$ cat config.mk
export PLATFORM = ihp-sg13g2
export DESIGN_NAME = branch_stall_unit
export DESIGN_NICKNAME = d
export VERILOG_FILES = /design/src/rtl/branch_stall_unit.sv
export SDC_FILE = /design/constraint.sdc
export NUM_CORES = 1
export LEC_CHECK = 0
export ABC_AREA = 1
export CAP_MARGIN = 20
export CORE_UTILIZATION = 54
export CTS_CLUSTER_SIZE = 6
export DETAILED_ROUTE_END_ITERATION = 6
export DONT_BUFFER_PORTS = 1
export GPL_TIMING_DRIVEN = 1
export PLACE_DENSITY_LB_ADDON = 0.3
export SLEW_MARGIN = 15
export SYNTH_ARGS = -nofsm -noshare
export SYNTH_HDL_FRONTEND = slang
export SYNTH_SLANG_ARGS = --single-unit
export TNS_END_PERCENT = 50
$ cat constraint.sdc
create_clock -name clock -period 1.9 [get_ports clock]
set_input_delay 0.285 -clock clock [delete_from_list [all_inputs] [get_ports clock]]
set_output_delay 0.285 -clock clock [all_outputs]
set_load 0.03 [all_outputs]
$ cat src/rtl/branch_stall_unit.sv
// Pipeline stall control for load-use and branch-operand hazards.
// A load feeding a branch holds the pipe for two cycles via a one-cycle HOLD state.
module branch_stall_unit (
  input  logic        clock,
  input  logic        reset,
  input  logic [5:0]  op,
  input  logic [4:0]  ifidrs,
  input  logic [4:0]  ifidrt,
  input  logic [4:0]  idexrd,
  input  logic        idexregwrite,
  input  logic        idexmemread,
  input  logic [4:0]  exmemrd,
  input  logic        exmemmemread,
  input  logic        flush,
  output logic        stall,
  output logic        pcwrite,
  output logic        ifidwrite,
  output logic [1:0]  state,
  output logic [15:0] stallcycles,
  output logic [15:0] loadbranchcnt
);

  localparam logic [1:0] IDLE = 2'b00;
  localparam logic [1:0] HOLD = 2'b01;

  logic       is_branch;
  logic       uses_rt;
  logic       match_ex;
  logic       match_mem;
  logic       h1;
  logic       h2;
  logic       in_hold;
  logic       enter_hold;
  logic [1:0] next_state;

  assign is_branch = (op == 6'h04) || (op == 6'h05);
  assign uses_rt   = (op == 6'h00) || (op == 6'h04) || (op == 6'h05) || (op == 6'h2B);

  // Register 0 is hardwired, so it never carries a real dependency.
  assign match_ex  = (idexrd != 5'd0) &&
                     ((idexrd == ifidrs) || (uses_rt && (idexrd == ifidrt)));
  assign match_mem = (exmemrd != 5'd0) &&
                     ((exmemrd == ifidrs) || (uses_rt && (exmemrd == ifidrt)));

  assign h2 = is_branch && idexmemread && match_ex;
  assign h1 = !h2 && ((!is_branch && idexmemread && match_ex) ||
                      (is_branch && idexregwrite && !idexmemread && match_ex) ||
                      (is_branch && exmemmemread && match_mem));

  // Reset makes the block behave as IDLE immediately, cancelling a pending second stall.
  assign in_hold    = (state == HOLD) && !reset;
  assign enter_hold = (state == IDLE) && h2 && !flush;

  always_comb begin
    // NOTE: every always_comb output gets a default first so no latch is inferred.
    stall      = 1'b0;
    next_state = IDLE;
    if (in_hold) begin
      stall = !flush;
    end else begin
      stall = (h1 || h2) && !flush;
      if (enter_hold) next_state = HOLD;
    end
  end

  assign pcwrite   = ~stall;
  assign ifidwrite = ~stall;

  always_ff @(posedge clock) begin
    // NOTE: sequential state uses non-blocking assignments so all registers update together.
    if (reset) begin
      state         <= IDLE;
      stallcycles   <= 16'd0;
      loadbranchcnt <= 16'd0;
    end else begin
      state <= next_state;
      if (stall && (stallcycles != 16'hFFFF))
        stallcycles <= stallcycles + 16'd1;
      if (enter_hold && (loadbranchcnt != 16'hFFFF))
        loadbranchcnt <= loadbranchcnt + 16'd1;
    end
  end

endmodule

Word-level counts from Yosys, hierarchy flattened
Cells that the tools add are included.
{ "classes": {"add_sub_neg": 2, "bitwise": 1, "n_reduce_logical": 39, "muxes": 2, "eq_ne": 10} }
{ "op_table": {"columns": ["cell", "count"], "rows": [
  ["$add 16x1->16 const B", 2],
  ["$ne 16x16->1 const B", 2],
  ["$eq 5x5->1", 4],
  ["$logic_and 1x1->1", 20],
  ["$eq 6x3->1 const B", 2],
  ["$reduce_bool 5->1", 2],
  ["$logic_or 1x1->1", 9],
  ["$eq 6x6->1 const B", 1],
  ["$logic_not 6->1", 1],
  ["$logic_not 1->1", 5],
  ["$eq 2x1->1 const B", 1],
  ["$logic_not 2->1", 1],
  ["$mux 1", 2],
  ["$reduce_or 2->1", 1],
  ["$not 1->1", 1]
]} }
{ "word_totals": {"out_inout_bits": 37, "reg_bits": 34, "wordCells": 57, "input_bits": 32} }

Depth between registers and ports, before layout
Gate-level depths: netlist of run 1.
{ "depth": {"word_depth": 15, "ltp_mapped": 14, "mapped_depth_nobuf": 14} }

Worst setup path before layout of run 1
OpenSTA, ideal clock, no wires.
{ "synth_path": {"path_kind": "input -> register", "start": "input op[4]", "end": "register stallcycles[6]", "required_time_ns": 1.780, "arrival_time_ns": 1.594, "path_stages": 12, "slack_ns": 0.186, "n_path_buf": 1, "setup_ns": 0.120, "path_cell_list": "nor2_1 > nand3_1 > nand2b_1 > a21oi_1 > a21oi_1 > nand2_1 > nand2b_1 > inv_1 > buf_1 > nand3_1 > nand2_1 > nor2_1"} }
{ "synth_via": {"elab_chain_cells": 15, "elab_cells_between_ends": 32, "cone_classes": "eq/ne: 3; mux: 1; reduce/logical: 28"} }
{ "synth_rtl": {"columns": ["item", "line", "source"], "rows": [
  ["start: declaration", "6", "input logic [5:0] op,"],
  ["$eq 6x3->1 / $logic_not 6->1 (equally long branches)", "36, 37", null],
  ["$logic_or 1x1->1 (3 in a row)", "37", "assign uses_rt = (op == 6'h00) || (op == 6'h04) || (op == 6'h05) || (op == 6'h2B);"],
  ["$logic_and 1x1->1", "41", "((idexrd == ifidrs) || (uses_rt && (idexrd == ifidrt)));"],
  ["$logic_or 1x1->1", "41", null],
  ["$logic_and 1x1->1", "40", "assign match_ex = (idexrd != 5'd0) &&"],
  ["$logic_and 1x1->1, on equally long branches", "46, 47", null],
  ["$logic_or 1x1->1", "46", "assign h1 = !h2 && ((!is_branch && idexmemread && match_ex) ||"],
  ["$logic_or 1x1->1", "47", "(is_branch && idexregwrite && !idexmemread && match_ex) ||"],
  ["$logic_and 1x1->1", "46", null],
  ["$logic_or 1x1->1 *", "61", "stall = (h1 || h2) && !flush;"],
  ["$logic_and 1x1->1 *", "61", null],
  ["$mux 1 *", "58", "if (in_hold) begin"],
  ["via stall", "15", "output logic stall,"],
  ["$logic_and 1x1->1 *", "77", "if (stall && (stallcycles != 16'hFFFF))"],
  ["end signal: assignment", "78", "stallcycles <= stallcycles + 16'd1;"],
  ["end: declaration", "19", "output logic [15:0] stallcycles,"]
]} }
The timed path passes the listed nets; every way through them passes the cells marked *.
A chain may end at the register's enable or synchronous reset.

Worst setup path after layout of run 1
{ "layout_path": {"start": "register loadbranchcnt[2]", "end": "register loadbranchcnt[3]"} }
{ "layout_via": {"elab_chain_cells": 2, "elab_cells_between_ends": 3, "cone_classes": "add/sub: 1; eq/ne: 1; reduce/logical: 1"} }
{ "layout_rtl": {"columns": ["item", "line", "source"], "rows": [
  ["start: declaration", "20", "output logic [15:0] loadbranchcnt"],
  ["start signal: assignment", "80", "loadbranchcnt <= loadbranchcnt + 16'd1;"],
  ["branches (longest 2 deep; another with $add 16x1->16)", null, null]
]} }
Several ways; the timed one is not identified.

==> results by group, run 1 <==
Run status
  – Status: completed

Critical path
  – CP arrival: 1.75 ns
  – CP peak stage delay: 0.20 ns
  – Crit Path Class: flop to flop
  – Crit path top cell by count: nand3_1
  – CP Data Required Time: 2.00 ns
  – Slowest cell on the critical path: nand4_1
  – Worst-path maximum fanout: 8
  – R2R depth: 12
  – CP Launch Type: flop
  – Cell Chain, Critical Path: nand3_1 > nor3_2 > nand4_1 > nor2_2 > nand3_1 > nor3_2 > nand3_1 > buf_4 > buf_2 > nand2_1 > nand2_1 > nor2_1
  – Worst R2R End: loadbranchcnt[3]
  – Minimum setup slack among reg-to-reg paths: 0.25 ns
  – CP Capture Type: flop
  – R2R Path Start: loadbranchcnt[2]

Pwr
  – VDD IR-drop max: 2.56 mV
  – Switching Share: 15.8%
  – Reg power frac: 68.9%
  – PwrDens: 300 nW/um^2
  – Cell Int Power: 1150 uW
  – Psw: 215 uW
  – Overall power: 1360 uW
  – Clk pwr share: 26.8%
  – Comb pwr share: 4.4%
  – Static leakage: 0.172 uW

Global route
  – Number of global-route vias before repair: 1,955
  – Largest net degree at the start of global routing: 13
  – Antenna violations before repair: 0
  – Global Route Usage Sum: 7.25%
  – Total grt overflow: 0
  – First-pass GRT wire length: 12,000 microns

Clocking
  – Clock latency at the later pin of the worst-skew pair: 0.22 ns
  – CTS H-tree lvls: 3
  – Max Root-Sink Buffers: 2
  – CTS Hold Bufs: 0
  – CTS resizes: 0
  – CTS buffer count: 9
  – CTS sink cnt: 33
  – Clock root buffer master: buf_4
  – CTS tree: done
  – Postcts setup bufs: 0
  – Reg clk slew, reported paths: 0.04 ns

Final layout
  – # fillers: 408
  – Inserted Diodes: 0
  – Area Overhead vs Synth: 12.2%
  – Final net count: 402
  – Ratio of cells with drive above 1 in the final layout: 6.40%

STA
  – Final worst-path cycle share: 86.8%
  – RSZ-0062 raised after global routing: no
  – FMAX: 0.606 GHz
  – Minimum clock period after layout: 1.65 ns
  – Relative slew slack: 83.8%
  – Max Transition Viols Final: 0
  – Clock Skews: 0.00722 ns
  – Fin. Hold Viols: 0
  – Setup Viol. Count Final: 0
  – Final setup TNS: 0 ns
  – Slew @ Worst Pin: 0.405 ns
  – Max-fanout violation count: 0
  – Hold Worst Slack: 0.118 ns

Floorplan
  – Starting Density: 56.7%
  – Ports: 69
  – Chip width: 122 microns
  – Rows: 22
  – Die height: 122 microns
  – Die area: 14,800 sq um
  – Placeable Area: 7150 sq um
  – N_taps: 0

Placement
  – Post-DP HPWL: 6320 microns
  – Gpl congestion: 0.487
  – Port Buf Inserts: 0

Yosys
  – Yosys warnings: 1
  – Synth cell types: 27
  – Cell Area, Synth: 4050 sq um
  – Ranking of synthesized cells by area: dfrbpq_1, nand2_1, nand3_1, nor2_1, a21oi_1
  – Yosys reg bits: 33
  – Top_reg_cell synth: dfrbpq_1
  – Syn Area/Cell: 13.2 sq um
  – Syn Inst Count: 306
  – Largest area contributor in the netlist: dfrbpq_1
  – Register area share after synthesis: 39.9%
  – Post-synth top area share: 39.9%

Detailed routing
  – Residual DRC count: 0
  – Vias per inst: 5.42
  – Wire per inst: 20.7 microns
  – Metal4 wire length: 162 microns
  – Vias: 2,033
  – Iter 0 DRT Violations: 78
  – Post-route ant nets: 0
  – Final wirelength: 7750 microns
  – Metal3 wire length: 3250 microns
  – Metal2 WL: 4330 microns
  – Highest routed layer: Metal4
  – DR pass1 iterations: 4

Min path
  – Hold path cells: 1
  – Worst Hold Class: input port to flop
  – Hold wc startpoint: reset
  – Hold Path Sink: loadbranchcnt[15]

Job
  – Max-Cap Viols: 0
[power groups by stage]
stage,clock network (uW),registers (uW),logic (uW)
finish,365,939,59.5
global route,403,938,67.0
CTS,374,939,58.2
detailed placement,0,951,57.8
global placement,0,951,55.6
floorplan,0,952,52.4
[flip-flops by register name (all words and copies together) (netlist names)]
signal / flops
loadbranchcnt: 16
stallcycles: 16
state: 1
[synthesized netlist by cell type, drive strengths merged, types with 11 or more instances]
cell type,n
nand2,52
inv,36
nor2,35
dfrbpq,33
nand3,31
a21oi,26
nor3,18
buf,12
nand2b,12
xnor2,12
nor2b,11
xor2,11
[cells by family after synthesis]
logic type	synth area share (%)
AND/OR/NAND/NOR	35.6
buffers and inverters	9.23
flip-flops	39.9
AO/OA/AOI/OAI	6.63
XOR/XNOR	8.24
other	0.358
[worst max-delay path: cells and delay by family, from the launching register on]
kind,cells,cell delay (ns)
flip-flops,1,0.19
buffers and inverters,2,0.22
AND/OR/NAND/NOR,10,1.12
[layer usage]
metal   up-vias  GRT usage (%)
Metal1     1103              -
Metal2      898           18.8
Metal4        0              0
Metal3       32           11.1
Metal5        -              0
[cell usage in the layout, fill, tap and decap left out, drive strengths merged, types with 5 or more instances in the layout]
cell type  netlist  final
a21oi           26     26
dfrbpq          33     33
inv             36     43
xnor2           12     12
nand3           31     31
nand2           52     52
nor2b           11     11
tiehi            1     33
nand2b          12     12
buf             12     42
xor2            11     11
nand4            5      5
nor2            35     35
nor3            18     18
[how the worst max path moves through the flow]
stage                          start  slack [ns]                to
floorplan                      op[4]        0.19    stallcycles[6]
global placement      stallcycles[0]        0.11    stallcycles[5]
detailed placement    stallcycles[1]        0.09    stallcycles[5]
CTS                   stallcycles[1]        0.08    stallcycles[5]
global route        loadbranchcnt[2]        0.05  loadbranchcnt[7]
finish              loadbranchcnt[2]        0.25  loadbranchcnt[3]
[through the flow]
| step | utilization (%) | instances | worst slack (ns) | area, sq um |
|---|---|---|---|---|
| after floorplan | - | 338 | 0.186 | 4280 |
| after global placement | 60.6 | 355 | 0.113 | 4330 |
| after detailed placement | 60.6 | 355 | 0.0856 | 4330 |
| after CTS | 63.0 | 371 | 0.0799 | 4500 |
| after global routing | 63.6 | 375 | 0.0522 | 4550 |
| final | 63.6 | 375 | 0.250 | 4550 |
[layout make-up]
type / instances / area [sq um] / share of cell area, %
Inverter: 36 / 196 / 4.31
Timing Repair Buffer: 33 / 270 / 5.95
Tie cell: 34 / 247 / 5.43
Clock inverter: 7 / 38.1 / 0.838
Clock buffer: 9 / 131 / 2.87
Sequential cell: 33 / 1620 / 35.6
Multi-Input combinational cell: 223 / 2050 / 45.0
No activity file was read; power rests on OpenSTA's default activity.
==> run 2, diff against run 1 <==
--- a/config.mk
+++ b/config.mk
@@ -7,12 +7,15 @@
 export LEC_CHECK = 0
 export ABC_AREA = 1
 export CAP_MARGIN = 20
+export CORE_ASPECT_RATIO = 1.75
 export CORE_UTILIZATION = 54
 export CTS_CLUSTER_SIZE = 6
 export DETAILED_ROUTE_END_ITERATION = 6
 export DONT_BUFFER_PORTS = 1
 export GPL_TIMING_DRIVEN = 1
+export MAX_ROUTING_LAYER = Metal4
 export PLACE_DENSITY_LB_ADDON = 0.3
+export RECOVER_POWER = 25
 export SLEW_MARGIN = 15
 export SYNTH_ARGS = -nofsm -noshare
 export SYNTH_HDL_FRONTEND = slang
==> run 2 against run 1 <==
Effect of this change:
- sequential power hardly changed
- first-iteration DRC count is 85% higher
- clock power about the same
- largest cell class unchanged
==> results by group, run 2 (synthesized netlist as in run 1, its figures left out) <==
Placement
  – Port Buf Inserts: 0
  – Post-DP HPWL: 6360 microns
  – Gpl congestion: 0.585

Final layout
  – Area Overhead vs Synth: 13.2%
  – Most common cell after layout, fill and taps aside: nand2_1
  – # fillers: 397
  – Inserted Diodes: 0
  – Most frequent cells in the layout: nand2_1, inv_1, buf_1, nor2_1
  – Biggest regs: loadbranchcnt (16), stallcycles (16), state (1)
  – Ratio of cells with drive above 1 in the final layout: 5.77%
  – Final net count: 408

Critical path
  – CP arrival: 1.81 ns
  – CP Capture Type: flop
  – R2R depth: 12
  – CP Launch Type: flop
  – Worst-path maximum fanout: 7
  – Minimum setup slack among reg-to-reg paths: 0.19 ns
  – Crit path from: loadbranchcnt[2]
  – R2R Path Start: loadbranchcnt[2]
  – Crit Path Class: flop to flop
  – Critical Path End: loadbranchcnt[1]
  – CP Data Required Time: 2.00 ns
  – Worst R2R End: loadbranchcnt[1]

Clocking
  – CTS H-tree lvls: 3
  – CTS sink cnt: 33
  – Reg clk slew, reported paths: 0.04 ns
  – CTS buffer count: 9
  – Clock latency at the later pin of the worst-skew pair: 0.22 ns
  – CTS tree: done
  – CTS Hold Bufs: 0
  – Clock root buffer master: buf_4
  – Max Root-Sink Buffers: 2

Global route
  – Largest net degree at the start of global routing: 13
  – First-pass GRT wire length: 12,400 microns
  – Global Route Usage Sum: 10.5%
  – Antenna violations before repair: 0
  – Number of global-route vias before repair: 1,919
  – Total grt overflow: 0

Detailed routing
  – DR pass1 iterations: 4
  – Vias: 2,054
  – Post-route ant nets: 0
  – Residual DRC count: 0
  – Vias per inst: 5.39
  – Wire per inst: 20.5 microns
  – Iter 0 DRT Violations: 144
  – Final wirelength: 7810 microns

STA
  – Relative slew slack: 88.5%
  – Setup Viol. Count Final: 0
  – Minimum clock period after layout: 1.71 ns
  – Final setup TNS: 0 ns
  – Fin. Hold Viols: 0
  – Max Transition Viols Final: 0
  – Final worst-path cycle share: 90.2%
  – Slew @ Worst Pin: 0.288 ns
  – RSZ-0062 raised after global routing: no
  – FMAX: 0.584 GHz
  – Clock Skews: 0.00316 ns
  – Max-fanout violation count: 0

Pwr
  – PwrDens: 297 nW/um^2
  – Static leakage: 0.168 uW
  – Overall power: 1360 uW
  – VDD IR-drop max: 3.78 mV

Floorplan
  – Placeable Area: 7100 sq um
  – Ports: 69
  – Rows: 29
  – Die area: 15,000 sq um
  – Starting Density: 57.0%
  – N_taps: 0
  – Chip width: 100 microns
  – Die height: 150 microns

Min path
  – Worst Hold Class: input port to flop

Job
  – Max-Cap Viols: 0

Run status
  – Status: completed
[run 2: changes by cell type in the layout (fill, tap and decap cells not counted)]
cell / change
nor3_1: -1
nor3_2: +1
buf_2: -3
buf_4: -1
nand2_1: -1
nand2_2: +1
buf_1: +10
[run 2: layer usage]
layer | global-route usage, % | routed length [microns]
Metal2 | 22.3 | 4790
Metal3 | 9.50 | 2780
Metal4 | 0 | 240
Metal5 | - | 0
[run 2: critical path, cell delays in order, from the launching register on]
cell,delay [ns]
dfrbpq_1,0.19
nand3_1,0.13
nor3_2,0.13
nand4_1,0.19
nor2_2,0.10
nand3_1,0.18
nor3_2,0.16
nand3_1,0.11
buf_4,0.11
buf_1,0.13
nand3_1,0.06
nand2_1,0.05
nor2_1,0.05
[run 2: power breakdown]
group / internal (uW) / switching, uW
Sequential: 939 / 0.793
Combinational: 25.3 / 34.5
Clock: 184 / 177
[run 2: cell type report]
type,count,area [sq um],share of cell area [%]
Tie cell,34,247,5.38
Multi-Input combinational cell,223,2060,44.9
Inverter,36,196,4.27
Sequential cell,33,1620,35.2
Clock buffer,9,131,2.85
Clock inverter,7,38.1,0.831
Timing Repair Buffer,39,301,6.57
[run 2: what timing repair did]
item                       4_1_cts  5_1_grt
resized for setup                0        5
hold endpoints to repair         0        0
setup buffers                    0        9
setup endpoints to repair        0       26
[run 2: worst min-delay path by stage]
stage	startpoint	to	slack (ns)	cells past startpoint
2_1_floorplan	loadbranchcnt[3]	loadbranchcnt[3]	0.36	2
3_3_place_gp	loadbranchcnt[4]	loadbranchcnt[4]	0.31	2
5_1_grt	reset	stallcycles[11]	0.09	1
3_5_place_dp	loadbranchcnt[4]	loadbranchcnt[4]	0.32	2
6_report	reset	stallcycles[11]	0.11	1
4_1_cts	reset	stallcycles[11]	0.10	1
[run 2: metrics by stage]
| step | worst slack (ns) | instances | hold slack, ns | cell area [sq um] | util [%] |
|---|---|---|---|---|---|
| floorplan | 0.186 | 338 | 0.360 | 4280 | - |
| global placement | 0.144 | 356 | 0.308 | 4330 | 60.9 |
| detailed placement | 0.0692 | 356 | 0.320 | 4330 | 60.9 |
| CTS | 0.0313 | 372 | 0.104 | 4490 | 63.3 |
| global route | 0.0173 | 381 | 0.0869 | 4590 | 64.6 |
| finish | 0.186 | 381 | 0.112 | 4590 | 64.6 |
==> run 3, diff against run 2 <==
--- a/config.mk
+++ b/config.mk
@@ -16,6 +16,7 @@
 export MAX_ROUTING_LAYER = Metal4
 export PLACE_DENSITY_LB_ADDON = 0.3
 export RECOVER_POWER = 25
+export REMOVE_ABC_BUFFERS = 1
 export SLEW_MARGIN = 15
 export SYNTH_ARGS = -nofsm -noshare
 export SYNTH_HDL_FRONTEND = slang
==> run 3 against run 2 <==
Effect of this change:
- non-clock buffer count decreased by 5
- clock skew increased by 0.0012 ns
- critical endpoint unchanged
- sequential power about the same
- die area unchanged
- register-to-register slack got worse by 0.02 ns
- fmax decreased by 0.99%
- wire length increased by 0.96%
- sequential share of layout area increased by 0.25 points
- via count unchanged
- cell count decreased by 1.3%
- first-iteration DRC count decreased by 8.3%
==> results by group, run 3 (synthesized netlist as in run 1, its figures left out) <==
Detailed routing
  – Vias per inst: 5.46
  – Final wirelength: 7890 microns
  – Post-route ant nets: 0
  – DR pass1 iterations: 4
  – Iter 0 DRT Violations: 132
  – Residual DRC count: 0
  – Vias: 2,054
  – Wire per inst: 21.0 microns

Final layout
  – Biggest regs: loadbranchcnt (16), stallcycles (16), state (1)
  – Final net count: 403
  – Ratio of cells with drive above 1 in the final layout: 5.32%
  – Inserted Diodes: 0
  – Fin area: 4550 sq um
  – Most frequent cells in the layout: nand2_1, inv_1, nor2_1, dfrbpq_1, tiehi
  – Area Overhead vs Synth: 12.4%
  – Most common cell after layout, fill and taps aside: nand2_1

Floorplan
  – Die height: 150 microns
  – Starting Density: 57.0%
  – Placeable Area: 7100 sq um
  – N_taps: 0
  – Ports: 69
  – Rows: 29
  – Chip width: 100 microns
  – Die area: 15,000 sq um

STA
  – Final worst-path cycle share: 91.1%
  – Final worst-path setup slack: 0.169 ns
  – Relative slew slack: 89.8%
  – Max Transition Viols Final: 0
  – Slew @ Worst Pin: 0.256 ns
  – Setup Viol. Count Final: 0
  – FMAX: 0.578 GHz
  – Minimum clock period after layout: 1.73 ns
  – Fin. Hold Viols: 0
  – Clock Skews: 0.00435 ns
  – Final setup TNS: 0 ns
  – Max-fanout violation count: 0

Placement
  – Post-DP HPWL: 6490 microns
  – Port Buf Inserts: 0
  – Cell Area, Placed: 4360 sq um
  – Setup WS pre-CTS: 0.105 ns
  – Gpl congestion: 0.587

Critical path
  – Worst-path maximum fanout: 5
  – Crit Path Class: flop to flop
  – CP Data Required Time: 1.99 ns
  – CP arrival: 1.82 ns
  – CP Launch Type: flop
  – CP Capture Type: flop

Global route
  – First-pass GRT wire length: 12,200 microns
  – Largest net degree at the start of global routing: 13
  – Global Route Usage Sum: 10.4%
  – Total grt overflow: 0
  – Antenna violations before repair: 0
  – Number of global-route vias before repair: 1,968

Pwr
  – Cell Int Power: 1150 uW
  – VDD IR-drop max: 5.80 mV
  – Reg power frac: 69.1%
  – PwrDens: 299 nW/um^2
  – Switching Share: 15.5%
  – Clk pwr share: 26.4%
  – Static leakage: 0.167 uW
  – Comb pwr share: 4.5%
  – Psw: 211 uW

Clocking
  – CTS sink cnt: 33
  – CTS H-tree lvls: 3
  – Clock root buffer master: buf_4
  – Max Root-Sink Buffers: 2
  – Reg clk slew, reported paths: 0.04 ns
  – CTS tree: done
  – CTS buffer count: 9
  – Clock latency at the later pin of the worst-skew pair: 0.22 ns

Min path
  – Worst Hold Class: input port to flop

Job
  – Max-Cap Viols: 0

Run status
  – Status: completed
==> run 3: cell count changes in the layout (fill, tap and decap cells not counted), sizes merged <==
cell  previous run  this run
buf             48        43
==> run 3: worst max-delay path: stages, from the launching register on <==
cell and delay (ns):
dfrbpq_1 0.19, nand3_1 0.12, nor3_2 0.13, nand4_1 0.23
nor2_2 0.12, nand3_1 0.13, nor3_2 0.15, nand3_1 0.15
buf_4 0.13, buf_1 0.09, nand3_1 0.05, nand2_1 0.05
nor2_1 0.07
==> run 3: layer usage <==
layer / part of all wire, % / global-route usage (%) / wire length [microns]
Metal2: 60 / 21.5 / 4760
Metal3: 35 / 9.70 / 2760
Metal4: 4.6 / 0.0952 / 364
Metal5: 0 / - / 0
==> run 3: through the flow <==
stage | power [uW] | std cells | hold WS (ns) | utilization (%)
floorplan | 1000 | 326 | 0.338 | -
global placement | 1010 | 359 | 0.315 | 61.4
detailed placement | 1010 | 359 | 0.322 | 61.4
CTS | 1370 | 375 | 0.119 | 63.8
global route | 1400 | 376 | 0.101 | 64.1
finish | 1360 | 376 | 0.118 | 64.1
==> run 3: cell type report <==
cell class              instances  area [sq um]
clock inverters                 7          38.1
fillers                       410          2550
tie cells                      34           247
clock buffers                   9           131
multi-input cells             223          2050
flip-flops and latches         33          1620
repair buffers                 34           272
inverters                      36           196
==> run 3: power by group through the flow <==
stage | combinational [uW] | clock (uW) | sequential [uW]
floorplan | 48.0 | 0 | 952
global placement | 57.9 | 0 | 951
detailed placement | 58.6 | 0 | 951
CTS | 59.2 | 368 | 939
global route | 69.6 | 396 | 939
finish | 60.6 | 359 | 940
==> run 3: path summary, 6_finish.rpt <==
| kind | from | end | slack [ns] | depth (start not counted) |
|---|---|---|---|---|
| min reg2reg | loadbranchcnt[4] | loadbranchcnt[4] | 0.32 | 2 |
| max reg2reg | loadbranchcnt[2] | loadbranchcnt[1] | 0.17 | 12 |
| max | loadbranchcnt[2] | loadbranchcnt[1] | 0.17 | 12 |
| min | reset | stallcycles[10] | 0.12 | 1 |
==> run 3: repair_timing <==
item                                    4_1_cts  5_1_grt
setup buffers                                 0        1
hold buffers                                  0        0
resized for setup                             0        1
endpoints found under the setup margin        0       12
